$ cat src/rtl/uart_sched_pkg.sv
// Shared types and constants for the UART transmit scheduler.
// The CHK state exists only when UART_TX_CHECKSUM_EN is defined.
package uart_sched_pkg;

    localparam int unsigned MAX_REQ  = 8;
    localparam int unsigned IDX_W    = $clog2(MAX_REQ);
    localparam logic [7:0]  CHK_SEED = 8'h00;

`ifdef UART_TX_CHECKSUM_EN
    typedef enum logic [2:0] {StIdle, StLoad, StSend, StWait, StChk} tx_sched_state_t;
`else
    typedef enum logic [2:0] {StIdle, StLoad, StSend, StWait} tx_sched_state_t;
`endif

endpackage

$ cat src/rtl/uart_tx_scheduler_if.sv
// Requester and UART-side handshake bundle for uart_tx_scheduler.
// master: requesters plus UART; slave: the scheduler itself.
interface uart_tx_scheduler_if #(
    parameter int unsigned NUM_REQ = 2
);

    logic [NUM_REQ-1:0]   req_valid;
    logic [8*NUM_REQ-1:0] req_data;
    logic [NUM_REQ-1:0]   req_last;
    logic [NUM_REQ-1:0]   req_ready;
    logic                 tx_start;
    logic [7:0]           tx_data;
    logic                 tx_done;
    logic [NUM_REQ-1:0]   grant;
    logic                 busy;

    modport master (
        output req_valid, req_data, req_last, tx_done,
        input  req_ready, tx_start, tx_data, grant, busy
    );

    modport slave (
        input  req_valid, req_data, req_last, tx_done,
        output req_ready, tx_start, tx_data, grant, busy
    );

endinterface

$ cat src/rtl/rr_arbiter.sv
// Combinational round-robin pick: first set request searching upward
// from last_grant+1, wrapping to the lowest index.
module rr_arbiter
    import uart_sched_pkg::*;
#(
    parameter int unsigned NUM_REQ = 2
) (
    input  logic [NUM_REQ-1:0] req,
    input  logic [IDX_W-1:0]   last_grant,
    output logic [NUM_REQ-1:0] pick
);

    logic [NUM_REQ-1:0] pick_lo;
    logic [NUM_REQ-1:0] pick_hi;

    // Descending scan so the lowest qualifying index wins in each half.
    always_comb begin
        pick_lo = '0;
        pick_hi = '0;
        for (int i = NUM_REQ - 1; i >= 0; i--) begin
            if (req[i]) begin
                pick_lo    = '0;
                pick_lo[i] = 1'b1;
            end
            if (req[i] && (i > int'(last_grant))) begin
                pick_hi    = '0;
                pick_hi[i] = 1'b1;
            end
        end
        pick = (|pick_hi) ? pick_hi : pick_lo;
    end

endmodule

$ cat src/rtl/uart_tx_scheduler.sv
// Round-robin packet scheduler feeding one UART transmitter byte by byte.
// Define UART_TX_CHECKSUM_EN to append an XOR checksum byte to every packet.
module uart_tx_scheduler
    import uart_sched_pkg::*;
#(
    parameter int unsigned NUM_REQ = 2
) (
    input logic                clock,
    input logic                reset,
    uart_tx_scheduler_if.slave bus
);

    tx_sched_state_t    state_q, state_d;
    logic [NUM_REQ-1:0] grant_q, grant_d;
    logic [IDX_W-1:0]   last_grant_q, last_grant_d;
    logic [7:0]         tx_data_q, tx_data_d;
    logic               last_flag_q, last_flag_d;
`ifdef UART_TX_CHECKSUM_EN
    logic [7:0]         chk_q, chk_d;
    // 0: checksum loaded, 1: start pulse, 2: wait for tx_done
    logic [1:0]         chk_phase_q, chk_phase_d;
`endif

    logic [NUM_REQ-1:0] pick;
    logic [IDX_W-1:0]   pick_idx;
    logic               own_valid;
    logic               own_last;
    logic [7:0]         own_data;

    rr_arbiter #(
        .NUM_REQ(NUM_REQ)
    ) u_arb (
        .req       (bus.req_valid),
        .last_grant(last_grant_q),
        .pick      (pick)
    );

    always_comb begin : owner_mux
        pick_idx  = '0;
        own_valid = 1'b0;
        own_last  = 1'b0;
        own_data  = '0;
        for (int i = 0; i < NUM_REQ; i++) begin
            if (pick[i]) begin
                pick_idx = IDX_W'(i);
            end
            if (grant_q[i]) begin
                own_valid = bus.req_valid[i];
                own_last  = bus.req_last[i];
                own_data  = bus.req_data[8*i +: 8];
            end
        end
    end

    always_ff @(posedge clock or negedge reset) begin : fsm_reg
        if (!reset) begin
            state_q      <= StIdle;
            grant_q      <= '0;
            last_grant_q <= IDX_W'(NUM_REQ - 1);
            tx_data_q    <= '0;
            last_flag_q  <= 1'b0;
`ifdef UART_TX_CHECKSUM_EN
            chk_q        <= CHK_SEED;
            chk_phase_q  <= 2'd0;
`endif
        end else begin
            state_q      <= state_d;
            grant_q      <= grant_d;
            last_grant_q <= last_grant_d;
            tx_data_q    <= tx_data_d;
            last_flag_q  <= last_flag_d;
`ifdef UART_TX_CHECKSUM_EN
            chk_q        <= chk_d;
            chk_phase_q  <= chk_phase_d;
`endif
        end
    end

    always_comb begin : fsm_next
        state_d      = state_q;
        grant_d      = grant_q;
        last_grant_d = last_grant_q;
        tx_data_d    = tx_data_q;
        last_flag_d  = last_flag_q;
`ifdef UART_TX_CHECKSUM_EN
        chk_d        = chk_q;
        chk_phase_d  = chk_phase_q;
`endif
        unique case (state_q)
            StIdle: begin
                if (|bus.req_valid) begin
                    grant_d      = pick;
                    last_grant_d = pick_idx;
`ifdef UART_TX_CHECKSUM_EN
                    chk_d        = CHK_SEED;
`endif
                    state_d      = StLoad;
                end
            end
            StLoad: begin
                // The owner may stall indefinitely; the grant is held meanwhile.
                if (own_valid) begin
                    tx_data_d   = own_data;
                    last_flag_d = own_last;
`ifdef UART_TX_CHECKSUM_EN
                    chk_d       = chk_q ^ own_data;
`endif
                    state_d     = StSend;
                end
            end
            StSend: begin
                state_d = StWait;
            end
            StWait: begin
                if (bus.tx_done) begin
                    if (!last_flag_q) begin
                        state_d = StLoad;
                    end else begin
`ifdef UART_TX_CHECKSUM_EN
                        tx_data_d   = chk_q;
                        chk_phase_d = 2'd0;
                        state_d     = StChk;
`else
                        grant_d     = '0;
                        state_d     = StIdle;
`endif
                    end
                end
            end
`ifdef UART_TX_CHECKSUM_EN
            StChk: begin
                unique case (chk_phase_q)
                    2'd0: chk_phase_d = 2'd1;
                    2'd1: chk_phase_d = 2'd2;
                    default: begin
                        if (bus.tx_done) begin
                            grant_d     = '0;
                            chk_phase_d = 2'd0;
                            state_d     = StIdle;
                        end
                    end
                endcase
            end
`endif
            default: begin
                state_d = StIdle;
            end
        endcase
    end

    always_comb begin : fsm_out
        bus.req_ready = '0;
        bus.tx_start  = 1'b0;
        bus.busy      = (state_q != StIdle);
        bus.tx_data   = tx_data_q;
        bus.grant     = grant_q;
        unique case (state_q)
            StLoad: bus.req_ready = grant_q;
            StSend: bus.tx_start  = 1'b1;
`ifdef UART_TX_CHECKSUM_EN
            StChk:  bus.tx_start  = (chk_phase_q == 2'd1);
`endif
            default: begin
            end
        endcase
    end

endmodule

$ cat src/flat_wrapper.sv
// flat-port wrapper written by rule: the top's interface ports become plain ports
module uart_tx_scheduler_flat import uart_sched_pkg::*;
#(
    parameter int unsigned NUM_REQ = 2
)
  (clock, reset, bus_req_valid, bus_req_data, bus_req_last, bus_tx_done, bus_req_ready, bus_tx_start, bus_tx_data, bus_grant, bus_busy);
  uart_tx_scheduler_if #(.NUM_REQ(NUM_REQ)) bus_i ();
  input logic clock;
  input logic reset;
  input wire logic [$bits(bus_i.req_valid)-1:0] bus_req_valid;
  input wire logic [$bits(bus_i.req_data)-1:0] bus_req_data;
  input wire logic [$bits(bus_i.req_last)-1:0] bus_req_last;
  input wire logic [$bits(bus_i.tx_done)-1:0] bus_tx_done;
  output wire logic [$bits(bus_i.req_ready)-1:0] bus_req_ready;
  output wire logic [$bits(bus_i.tx_start)-1:0] bus_tx_start;
  output wire logic [$bits(bus_i.tx_data)-1:0] bus_tx_data;
  output wire logic [$bits(bus_i.grant)-1:0] bus_grant;
  output wire logic [$bits(bus_i.busy)-1:0] bus_busy;
  assign bus_i.req_valid = bus_req_valid;
  assign bus_i.req_data = bus_req_data;
  assign bus_i.req_last = bus_req_last;
  assign bus_i.tx_done = bus_tx_done;
  assign bus_req_ready = bus_i.req_ready;
  assign bus_tx_start = bus_i.tx_start;
  assign bus_tx_data = bus_i.tx_data;
  assign bus_grant = bus_i.grant;
  assign bus_busy = bus_i.busy;
  uart_tx_scheduler #(.NUM_REQ(NUM_REQ)) u_core (.clock(clock), .reset(reset), .bus(bus_i));
endmodule
$ cat config.mk
export PLATFORM = asap7
export DESIGN_NAME = uart_tx_scheduler_flat
export DESIGN_NICKNAME = d
export VERILOG_FILES = /design/src/rtl/uart_sched_pkg.sv /design/src/rtl/uart_tx_scheduler_if.sv /design/src/rtl/rr_arbiter.sv /design/src/rtl/uart_tx_scheduler.sv /design/src/flat_wrapper.sv
export SDC_FILE = /design/constraint.sdc
export NUM_CORES = 1
export LEC_CHECK = 0
export ABC_AREA = 1
export BUFFER_PORTS_ARGS = -buffer_cell BUFx2_ASAP7_75t_R
export CORE_UTILIZATION = 54
export CORNER = TC
export CTS_CLUSTER_DIAMETER = 10
export DETAILED_ROUTE_END_ITERATION = 16
export GPL_ROUTABILITY_DRIVEN = 0
export GPL_TIMING_DRIVEN = 0
export PLACE_DENSITY = 0.83
export SETUP_SLACK_MARGIN = 2.0
export SKIP_LAST_GASP = 1
export SLEW_MARGIN = 20
export SYNTH_ARGS = -nofsm -noshare
export SYNTH_HDL_FRONTEND = slang
export SYNTH_SLANG_ARGS = --single-unit
$ cat constraint.sdc
# times in ps, capacitances in fF
create_clock -name clock -period 400 [get_ports clock]
set_input_delay 20 -clock clock [delete_from_list [all_inputs] [get_ports clock]]
set_output_delay 20 -clock clock [all_outputs]
set_load 1 [all_outputs]
======== Word-level counts from Yosys, hierarchy flattened ========
Cells that the tools add are included.
storage, ports and cells
  logic and storage cells ................. 45
  register bits ........................... 17
  output and inout port bits .............. 14
cells by class
  eq/ne operators ......................... 7
  $lt $le $gt $ge ......................... 1
  mux-type cells .......................... 22
  reduce and logical (&&, ||, !) cells .... 10
operator list
  cell                                                                             count
  2-bit two-way mux                                                                8
  8-bit two-way mux                                                                2
  3-bit case mux with 4 select lines                                               1
  3-bit two-way mux                                                                3
  1-bit two-way mux                                                                7
  3-bit by 2-bit == test with 1-bit output (second input constant)                 2
  2-bit by 1-bit inequality test with 1-bit output (second input constant)         3
  2-bit case mux with 2 select lines                                               1
  2-bit AND reduction                                                              2
  4-bit AND reduction                                                              1
  2-bit OR reduction                                                               2
  3-bit by 1-bit == test with 1-bit output (second input constant)                 1
  1-bit by 3-bit greater-than comparator with 1-bit output (first input constant)  1
  3-bit zero test                                                                  1
  3-bit AND reduction                                                              1
  3-bit nonzero test                                                               1
  2-bit inequality test (second input constant)                                    1
  2-bit nonzero test                                                               1
  1-bit logical AND                                                                1

======== Logic depth before layout (Yosys ltp) ========
Gate-level depths: netlist (run 1).
  word-level depth ........................ 7
  gate-level depth with buffers ........... 7
  depth with buffers taken out ............ 6

======== Hierarchy ========
From an unflattened synthesis (run 1), not the netlist that was laid out.
unflattened totals
  cell total of the unflattened synthesis .. 131
  area total of the unflattened synthesis .. 15.746 sq um
by module, submodules not included
  module             area an instance (sq um)  cells an instance  times used
  uart_tx_scheduler  14.915                    121                1
  rr_arbiter         0.831                     10                 1

======== Worst setup path after synthesis (run 1) ========
OpenSTA, ideal clock, no wires.
  kind .................................... register -> register
  start ................................... register u_core.grant_q[1] (netlist: u_core.bus.grant[1])
  end ..................................... register u_core.last_flag_q
  required time ........................... 377.5 ps
  slack ................................... 176.3 ps
  arrival ................................. 201.2 ps
  library setup time ...................... 22.5 ps
  stages on the path, launching flop included .. 7
  cell sequence ........................... DFFASRHQNx1 > INVx2 > NOR2x2 > AOI21x1 > BUFx3 > OAI21x1 > NAND2x1
on the way
  longest elaborated chain between the ends .. 2
RTL lines
  item                           line                     source
  start: declaration             uart_tx_scheduler.sv:14  logic [NUM_REQ-1:0] grant_q, grant_d;
  start signal: assignment       uart_tx_scheduler.sv:68  grant_q <= grant_d;
  1-bit two-way mux              uart_tx_scheduler.sv:47  if (grant_q[i]) begin
  2-bit AND reduction (no line)  -
  end signal: assignment         uart_tx_scheduler.sv:71  last_flag_q <= last_flag_d;
  end: declaration               uart_tx_scheduler.sv:17  logic last_flag_q, last_flag_d;
Parallel ways exist; a longest one is shown, timed or not.
A chain may end at the register's enable or synchronous reset.

======== Final worst setup path (run 1) ========
  start ................................... register u_core.grant_q[1] (netlist: u_core.bus.grant[1])
  end ..................................... output bus_req_ready[1]
on the way
  longest elaborated chain between the ends .. 1
RTL lines
  item               line                      source
  2-bit two-way mux  uart_tx_scheduler.sv:157  unique case (state_q)
  end: declaration   flat_wrapper.sv:14        output wire logic [$bits(bus_i.req_ready)-1:0] bus_req_ready;
No other way between the ends.

==> impl_metrics.toml, run 1 <==
[run_status]
status = "finished, final reports clean"

[cts]
cts_htree_levels = 1
postCtsSetupBuffers = 0
ctsHoldBuffers = 5
clk_latency_ps = 43
path_clk_slew_ps = 26
clock_sinks = 14
root_buffer = "BUFx2"
tritoncts = "done"
numCtsBuffers = 3
clock_path_buffers = 2
cts_resized = 0

[place]
port_buffers = 36
preCtsSetupSlack_ps = 160
placed_area_um2 = 18.1
dp_hpwl_um = 214

[finish]
fin_nets = 189
diodes = 0
drive_gt1_frac = 0.345
finalCoreUtilization = 0.773
syn2layout_area_growth_pct = 36.1
stdcell_area_um2 = 18.9

[floorplan]
io_pins = 37
die_x_um = 7.07
initial_core_util = 0.568
die_area_um2 = 49.9
core-area_um2 = 24.4
die_y_um = 7.07
num_rows = 18

[timing]
finalHoldViolCount = 0
relSlewSlack = 0.817
period_minus_slack_ps = 251
final_max_slew_viol_count = 0
fin_worst_skew_ps = 3.06
fin_ws_ps = 149
setup_tns_ps = 0
setup_viol = 0
rsz0062_at_grt = "no"
fmax_mhz = 3980
tightest_slew_ps = 58.7
post-route-period-util = 0.627

[critical_path]
crit_type = "reg -> out"
worstSetupEndpointType = "primary output"
cp-start-kind = "register"
cp_top_family = "flip-flops"
crit_chain = "INVx2 -> BUFx2 -> AND3x1 -> BUFx2"
crit_path_max_fanout = 10
crit_buf_inv = 3
cpMostUsedCell = "BUFx2"
cpPeakStageDelay_ps = 83
crit_arrival_ps = 231
crit_required_ps = 380
slowest_stage = "DFFASRHQNx1"

[synth]
avgSynthCellArea_um2 = 0.130
synthAdderAreaFrac = 0
yosysSeqAreaShare = 0.383
synth_compound_area_frac = 0.247
synth_comb_area_leader = "simple AND/OR/NAND/NOR gates"
synth_area_um2 = 13.9
synth_top_area_frac = 0.383
synth-simple-area-share = 0.269
synth_top_cells_by_area = "DFFASRHQNx1, NAND2x1, OAI21x1"
synth-xor-area-share = 0
ys_ff_latch = 14
synthCells = 107
synth-warning-count = 1
yosys.cell_types.count = 20
synth_top_cell_by_area = "DFFASRHQNx1"

[pwr]
power.switching_mw = 0.104
ir_drop_v = 0.00612
p_clk_frac = 0.132
power_frac_seq = 0.287
p_leak_nw = 12.7
powerDensity_mw_per_mm2 = 12100
p_int_mw = 0.124
power_mw = 0.228
switching_share = 0.455
power.share.combinational = 0.582

[drt]
drc = 0
routed_wirelength_um = 264
wl_per_cell_um = 1.31
vias = 1092
drt_iter0_drc = 15
dr.pass1.iters = 4
viasPerCell = 5.43
ant_nets = 0

[global_routing]
grt_util_all_layers = 0.0717
grt_max_degree = 14
grt_pass1_wl_um = 458
grt_pass1_vias = 1148
gr-total-overflow = 0

[hold_path]
min-delay-path-class = "in -> async"

[job]
maxCapViolCount = 0
## registers in the layout, summed over array words and instances (netlist names)
signal	cells
u_core.bus.grant	2
u_core.bus.tx_data	8
u_core.state_q	2
u_core.last_flag_q	1
u_core.last_grant_q	1
## power by group through the flow
stage / logic, mW / registers (mW) / clock network, mW
after floorplan: 0.106 / 0.0657 / 0
after global placement: 0.131 / 0.0662 / 0
after detailed placement: 0.132 / 0.0667 / 0
after CTS: 0.133 / 0.0655 / 0.0299
after global routing: 0.139 / 0.0663 / 0.0317
final: 0.132 / 0.0653 / 0.0299
## final cells by class
class,count,area [µm²]
multi-input cells,68,7.16
fillers,140,5.54
flip-flops and latches,14,5.31
repair buffers,41,2.99
inverters,21,1.05
well taps,36,1.05
tie cells,14,0.612
clock buffers,4,0.394
plain buffers,3,0.306
## final timing paths
check	depth (start not counted)	end	start	slack, ps
min	4	u_core.last_grant_q[0]$_DFFE_PN1P_	reset	8
min reg2reg	1	u_core.last_grant_q[0]$_DFFE_PN1P_	u_core.last_grant_q[0]$_DFFE_PN1P_	55
max	4	bus_req_ready[1]	u_core.bus.grant[1]$_DFFE_PN0P_	149
max reg2reg	6	u_core.last_flag_q$_DFFE_PN0P_	u_core.bus.grant[1]$_DFFE_PN0P_	158
min in group clock	4	u_core.bus.tx_data[6]$_DFFE_PN0P_	bus_req_data[6]	8
max in group asynchronous	5	u_core.bus.grant[1]$_DFFE_PN0P_	reset	337
## per-stage QoR
stage / hold slack, ps / cells
floorplan: -6.67 / 120
global route: 7.89 / 201
finish: 8.44 / 201
global placement: 28.5 / 192
detailed placement: 28.7 / 192
CTS: 8.54 / 201
## cell usage after synthesis (all sizes together)
cell type / count
TIEHI: 1
AND2: 2
AOI21: 5
AO21: 3
OR3: 1
DFFASRHQN: 14
AO22: 9
OAI21: 12
NOR2: 9
AND3: 2
NAND3: 2
INV: 21
BUF: 3
NAND2: 23
## routing by layer
layer / wire length [µm] / track usage
M2: 88 / 0.141
M3: 127 / 0.135
M4: 23 / 0.0309
M5: 26 / 0.0495
M6: 0 / 0
M7: 0 / 0
## kinds of logic (layout without fill, tap and decap cells)
kind of cell | count (synthesis) | after routing
simple gates | 39 | 39
compound gates | 29 | 29
buf+inv | 24 | 69
flops | 14 | 14
other cells | 1 | 14
## worst min-delay path, cell delays in order
cell,delay (ps)
BUFx2,13
BUFx2,15
BUFx2,16
BUFx2,18
## cells in the final DEF (no fill, tap or decap)
| master | count |
|---|---|
| AO21x1 | 3 |
| OAI21x1 | 12 |
| BUFx3 | 1 |
| NOR2x2 | 3 |
| DFFASRHQNx1 | 14 |
| AO22x1 | 9 |
| AOI21x1 | 5 |
| BUFx2 | 45 |
| NOR2x1 | 6 |
| NAND2x1 | 23 |
| INVx3 | 2 |
| INVx2 | 1 |
| BUFx8 | 1 |
| INVx1 | 17 |
| TIEHIx1 | 14 |
| NAND3x1 | 2 |
| BUFx6f | 1 |
| INVx5 | 1 |
| AND3x1 | 2 |
| OR3x1 | 1 |
| AND2x2 | 2 |
No activity file was read; power rests on OpenSTA's default activity.
==> inputs of run 2 (changes only) <==
--- a/config.mk
+++ b/config.mk
@@ -5,15 +5,15 @@
 export SDC_FILE = /design/constraint.sdc
 export NUM_CORES = 1
 export LEC_CHECK = 0
-export ABC_AREA = 1
+export ABC_AREA = 0
 export BUFFER_PORTS_ARGS = -buffer_cell BUFx2_ASAP7_75t_R
-export CORE_UTILIZATION = 54
+export CORE_UTILIZATION = 44
 export CORNER = TC
 export CTS_CLUSTER_DIAMETER = 10
 export DETAILED_ROUTE_END_ITERATION = 16
 export GPL_ROUTABILITY_DRIVEN = 0
 export GPL_TIMING_DRIVEN = 0
-export PLACE_DENSITY = 0.83
+export PLACE_DENSITY = 0.74
 export SETUP_SLACK_MARGIN = 2.0
 export SKIP_LAST_GASP = 1
 export SLEW_MARGIN = 20
==> constraint.sdc (replaced) <==
# times in ps, capacitances in fF
create_clock -name clock -period 200 [get_ports clock]
set_input_delay 10 -clock clock [delete_from_list [all_inputs] [get_ports clock]]
set_output_delay 10 -clock clock [all_outputs]
set_load 1 [all_outputs]
==> impl_metrics.toml, run 2 <==
[run_status]
status = "finished, violations left"
violations = "negative setup slack"

[finish]
layout_commonest_cell = "BUFx2"
fillCellCount = 128
drive_gt1_frac = 0.562
largest_reg_flops = 8
fin_nets = 187
finalCoreUtilization = 0.789
final_cells = 198
diodes = 0
final_cell_mix = "BUFx2, DFFASRHQNx1, TIEHIx1"
syn2layout_area_growth_pct = 65.0

[floorplan]
num_rows = 18
io_pins = 37
core-area_um2 = 24.9
initial_core_util = 0.478
die_area_um2 = 51.9
die_y_um = 7.21
die_x_um = 7.21

[synth]
synth_top_cell_by_area = "DFFASRHQNx1"
yosysSeqAreaShare = 0.445
synthCells = 74
synthTopCellsByCount = "DFFASRHQNx1, INVx1, AOI221x1, AOI22x1, INVx2"
synth_comb_area_leader = "compound AO/OA/AOI/OAI gates"
yosys.cell_types.count = 20
ys_ff_latch = 14
synthAdderAreaFrac = 0
synth-xor-area-share = 0
synth-simple-area-share = 0.141
synth_top_area_frac = 0.445
ys.flop_type = "DFFASRHQNx1"
avgSynthCellArea_um2 = 0.161
synth_top_cells_by_area = "DFFASRHQNx1, AOI221x1, AOI22x1"
synth-warning-count = 1
async_flop_share = 1.00
yosysMostFrequentCell = "DFFASRHQNx1"
synth_area_um2 = 11.9
synth_compound_area_frac = 0.323

[place]
dp_cells = 159
preCtsSetupSlack_ps = -21.9
port_buffers = 36
dp_hpwl_um = 202

[drt]
drt_iter0_drc = 19
dr.pass1.iters = 2
ant_nets = 0
viasPerCell = 5.62
vias = 1113
drc = 0
routed_wirelength_um = 296
wl_per_cell_um = 1.49

[critical_path]
r2r-start = "u_core.bus.grant[1]$_DFFE_PN0P_"
cp-start-kind = "register"
crit_path_max_fanout = 5
path_depth = 5
crit_arrival_ps = 235
crit_chain = "INVx2 -> OR3x1 -> AO21x2 -> BUFx6f -> AOI22x1"
rrSetupSlack_ps = -12
crit_type = "reg -> reg"
worstSetupEndpointType = "register"
cpPeakStageDelay_ps = 66
timing.rr.end = "u_core.bus.tx_data[4]$_DFFE_PN0P_"
worstRegToRegCells = 5
slowest_stage = "DFFASRHQNx1"
crit_buf_inv = 2
crit_required_ps = 223
cp_top_family = "flip-flops"

[global_routing]
grt_util_all_layers = 0.0723
gr-total-overflow = 0
grt_pass1_vias = 1125
grt_max_degree = 15
grt_pass1_wl_um = 475

[cts]
clk_latency_ps = 42
path_clk_slew_ps = 25
tritoncts = "done"
clock_sinks = 14
cts_htree_levels = 1
numCtsBuffers = 3
clock_path_buffers = 2
root_buffer = "BUFx2"

[pwr]
p_leak_nw = 14.5
powerDensity_mw_per_mm2 = 28300
ir_drop_v = 0.0132

[hold_path]
min-delay-path-class = "in -> reg"
hp-start = "bus_req_data[7]"
hold_end = "u_core.bus.tx_data[7]$_DFFE_PN0P_"
hold_depth = 4

[job]
maxCapViolCount = 0

[timing]
rsz0062_at_grt = "yes"
period_minus_slack_ps = 212
post-route-period-util = 1.06
fin_worst_skew_ps = 3.17
relSlewSlack = 0.805
final_max_slew_viol_count = 0
fin_ws_ps = -12.2
setup_viol = 13
finalHoldViolCount = 0
tightest_slew_ps = 62.5
setup_tns_ps = -110
fmax_mhz = 4710
[run 2: cell types whose count changed after synthesis, moves of 5 or more]
cell      delta
AO22x1       -9
AOI22x1      +9
AOI221x1     +9
AOI21x1      -5
INVx1        -6
OAI21x1     -12
NAND2x1     -20
[run 2: timing repair]
action	in CTS	in global routing
endpoints found under the setup margin	16	15
pin swaps	5	4
setup buffers	9	3
hold endpoints to repair	25	0
resized for setup	7	5
cloned	1	0
hold buffers	23	0
[run 2: worst register-to-register path: stages (launching register included)]
cell and delay, ps:
DFFASRHQNx1 66, INVx2 17, OR3x1 35, AO21x2 34, BUFx6f 26, AOI22x1 14
[run 2: cell families (layout without fill, tap and decap cells)]
logic type | count (synthesis) | count (layout)
AO/OA/AOI/OAI | 25 | 25
flip-flops | 14 | 14
buffers and inverters | 17 | 92
AND/OR/NAND/NOR | 17 | 17
other | 1 | 14
[run 2: layer usage]
layer | up-vias | global-route usage | wire, µm
M1 | 428 | - | -
M2 | 584 | 0.140 | 96
M3 | 75 | 0.150 | 148
M4 | 26 | 0.0352 | 34
M5 | 0 | 0.0293 | 17
M6 | 0 | 0 | 0
M7 | - | 0 | 0
[run 2: cell type report]
cell class	count	area, µm²	share of cell area
Sequential cell	14	5.31	0.270
Inverter	15	0.744	0.0378
Clock buffer	3	0.219	0.0111
Tie cell	14	0.612	0.0311
Buffer	2	0.408	0.0207
Timing Repair Buffer	72	5.70	0.290
Tap cell	36	1.05	0.0533
Multi-Input combinational cell	42	5.64	0.287
[run 2: power breakdown]
group | switching [mW] | internal (mW)
registers | 0.0348 | 0.144
clock network | 0.0246 | 0.0156
logic | 0.165 | 0.173
total | 0.224 | 0.333
[run 2: how the worst max path moves through the flow]
stage | start | slack (ps) | end
finish | u_core.bus.grant[1]$_DFFE_PN0P_ | -12 | u_core.bus.tx_data[4]$_DFFE_PN0P_
global route | u_core.bus.grant[1]$_DFFE_PN0P_ | -18 | u_core.bus.tx_data[4]$_DFFE_PN0P_
CTS | u_core.bus.grant[1]$_DFFE_PN0P_ | -8 | bus_req_ready[1]
detailed placement | u_core.state_q[0]$_DFFE_PN0P_ | -22 | u_core.last_flag_q$_DFFE_PN0P_
global placement | u_core.state_q[1]$_DFFE_PN0P_ | -19 | u_core.bus.tx_data[5]$_DFFE_PN0P_
floorplan | u_core.bus.grant[1]$_DFFE_PN0P_ | -10 | u_core.last_flag_q$_DFFE_PN0P_
[run 2: through the flow]
step / area, µm² / hold slack [ps] / power (mW)
after CTS: 19.2 / 6.89 / 0.538
final: 19.7 / 7.66 / 0.557
after detailed placement: 16.2 / 18.0 / 0.445
after global routing: 19.7 / 5.81 / 0.578
after global placement: 16.2 / 18.1 / 0.440
after floorplan: 12.5 / -16.7 / 0.372
==> inputs of run 3 (changes only) <==
--- a/config.mk
+++ b/config.mk
@@ -5,15 +5,15 @@
 export SDC_FILE = /design/constraint.sdc
 export NUM_CORES = 1
 export LEC_CHECK = 0
-export ABC_AREA = 0
+export ABC_AREA = 1
 export BUFFER_PORTS_ARGS = -buffer_cell BUFx2_ASAP7_75t_R
-export CORE_UTILIZATION = 44
+export CORE_UTILIZATION = 46
 export CORNER = TC
 export CTS_CLUSTER_DIAMETER = 10
 export DETAILED_ROUTE_END_ITERATION = 16
 export GPL_ROUTABILITY_DRIVEN = 0
 export GPL_TIMING_DRIVEN = 0
-export PLACE_DENSITY = 0.74
+export PLACE_DENSITY = 0.75
 export SETUP_SLACK_MARGIN = 2.0
 export SKIP_LAST_GASP = 1
 export SLEW_MARGIN = 20
==> impl_metrics.toml, run 3 (synthesized netlist as in run 1, its figures left out) <==
[global_routing]
grt_util_all_layers = 0.0660
grt_max_degree = 15
grt_pass1_vias = 1214
gr-total-overflow = 0
grt_pass1_wl_um = 482

[pwr]
power.share.combinational = 0.655
switching_share = 0.435
power.switching_mw = 0.231
power_frac_seq = 0.235
p_leak_nw = 16.4
ir_drop_v = 0.0160
powerDensity_mw_per_mm2 = 24900
p_int_mw = 0.300
p_clk_frac = 0.110

[hold_path]
min-delay-path-class = "in -> reg"

[timing]
fin_ws_ps = -14.2
relSlewSlack = 0.801
post-route-period-util = 1.07
hold-worst-slack_ps = 1.17
period_minus_slack_ps = 214
finalHoldViolCount = 0
tightest_slew_ps = 63.7
fmax_mhz = 4670
rsz0062_at_grt = "yes"
setup_tns_ps = -112
setup_viol = 13
final_max_slew_viol_count = 0
fin_worst_skew_ps = 2.92

[cts]
tritoncts = "done"
cts_htree_levels = 1
clk_latency_ps = 42
clock_sinks = 14
root_buffer = "BUFx2"
path_clk_slew_ps = 26
numCtsBuffers = 3
clock_path_buffers = 2

[critical_path]
crit_chain = "BUFx3 -> NOR2x2 -> AOI21x1 -> BUFx3 -> NOR2x2 -> NAND2x1 -> NAND2x1"
crit_arrival_ps = 239
crit_required_ps = 225
cpPeakStageDelay_ps = 68
crit_path_max_fanout = 5
cp_top_family = "flip-flops"
crit_buf_inv = 2
cp-start-kind = "register"
slowest_stage = "DFFASRHQNx1"
crit_type = "reg -> reg"
worstSetupEndpointType = "register"

[drt]
vias = 1219
wl_m2_um = 97
viasPerCell = 5.44
wl_m3_um = 150
dr.pass1.iters = 2
top_layer_used = "M5"
drc = 0
wl_m4_um = 31
wl_per_cell_um = 1.34
ant_nets = 0
routed_wirelength_um = 300
drt_iter0_drc = 4

[finish]
final_cell_mix = "BUFx2, NAND2x1, INVx1, DFFASRHQNx1, TIEHIx1"
drive_gt1_frac = 0.451
seqCellArea_um2 = 5.31
multi_input_area_um2 = 7.60
fillCellCount = 162
diodes = 0
fin_nets = 208
syn2layout_area_growth_pct = 54.0
largest_reg_flops = 8
layout_commonest_cell = "BUFx2"

[floorplan]
initial_core_util = 0.471
die_x_um = 7.49
die_area_um2 = 56.1
io_pins = 37
core-area_um2 = 29.5
num_rows = 20
die_y_um = 7.49

[place]
dp_hpwl_um = 214
preCtsSetupSlack_ps = -31.9
port_buffers = 36

[run_status]
status = "finished, violations left"
violations = "negative setup slack"

[job]
maxCapViolCount = 0
==> run 3: per-stage QoR <==
| stage | area, µm² | utilization | power [mW] | std cells |
|---|---|---|---|---|
| floorplan | 14.5 | - | 0.342 | 120 |
| global placement | 18.3 | 0.621 | 0.395 | 196 |
| detailed placement | 18.3 | 0.621 | 0.398 | 196 |
| CTS | 20.4 | 0.693 | 0.512 | 216 |
| global route | 21.4 | 0.725 | 0.552 | 224 |
| finish | 21.4 | 0.725 | 0.531 | 224 |
==> run 3: final timing paths <==
kind | start | to | slack [ps] | cells after the start
max | u_core.bus.grant[1]$_DFFE_PN0P_ | u_core.last_flag_q$_DFFE_PN0P_ | -14 | 7
min | bus_req_data[1] | u_core.bus.tx_data[1]$_DFFE_PN0P_ | 1 | 4
max reg2reg | u_core.bus.grant[1]$_DFFE_PN0P_ | u_core.last_flag_q$_DFFE_PN0P_ | -14 | 7
min reg2reg | u_core.last_grant_q[0]$_DFFE_PN1P_ | u_core.last_grant_q[0]$_DFFE_PN1P_ | 56 | 1
max in group asynchronous | reset | u_core.last_grant_q[0]$_DFFE_PN1P_ | 145 | 4
min in group asynchronous | reset | u_core.state_q[1]$_DFFE_PN0P_ | 14 | 4
==> run 3: area by class of cell <==
class,count,area share
flip-flops and latches,14,0.248
multi-input cells,69,0.356
well taps,40,0.0546
tie cells,14,0.0287
inverters,21,0.0519
plain buffers,3,0.0205
repair buffers,59,0.222
clock buffers,4,0.0184
==> run 3: timing repair <==
action,in CTS,in global routing
setup buffers,10,3
endpoints found under the hold margin,15,5
pin swaps,16,6
resized for setup,9,9
endpoints found under the setup margin,18,17
cloned,2,0
hold buffers,4,5
==> run 3: tightest hold or removal path, delay by kind of cell <==
kind            cells  cell delay, ps
simple gates        2              17
buf+inv             1              15
compound gates      1              18
==> run 3: power groups by stage <==
stage / Clock [mW] / Sequential [mW] / Combinational (mW)
after detailed placement: 0 / 0.133 / 0.265
after floorplan: 0 / 0.131 / 0.211
after global placement: 0 / 0.133 / 0.262
after CTS: 0.0599 / 0.125 / 0.328
final: 0.0584 / 0.125 / 0.348
after global routing: 0.0622 / 0.126 / 0.364
==> run 3: routing by layer <==
| metal | track usage | up-vias |
|---|---|---|
| M1 | - | 479 |
| M2 | 0.124 | 627 |
| M3 | 0.135 | 83 |
| M4 | 0.0268 | 30 |
| M5 | 0.0378 | 0 |
| M6 | 0 | 0 |
| M7 | 0 | - |
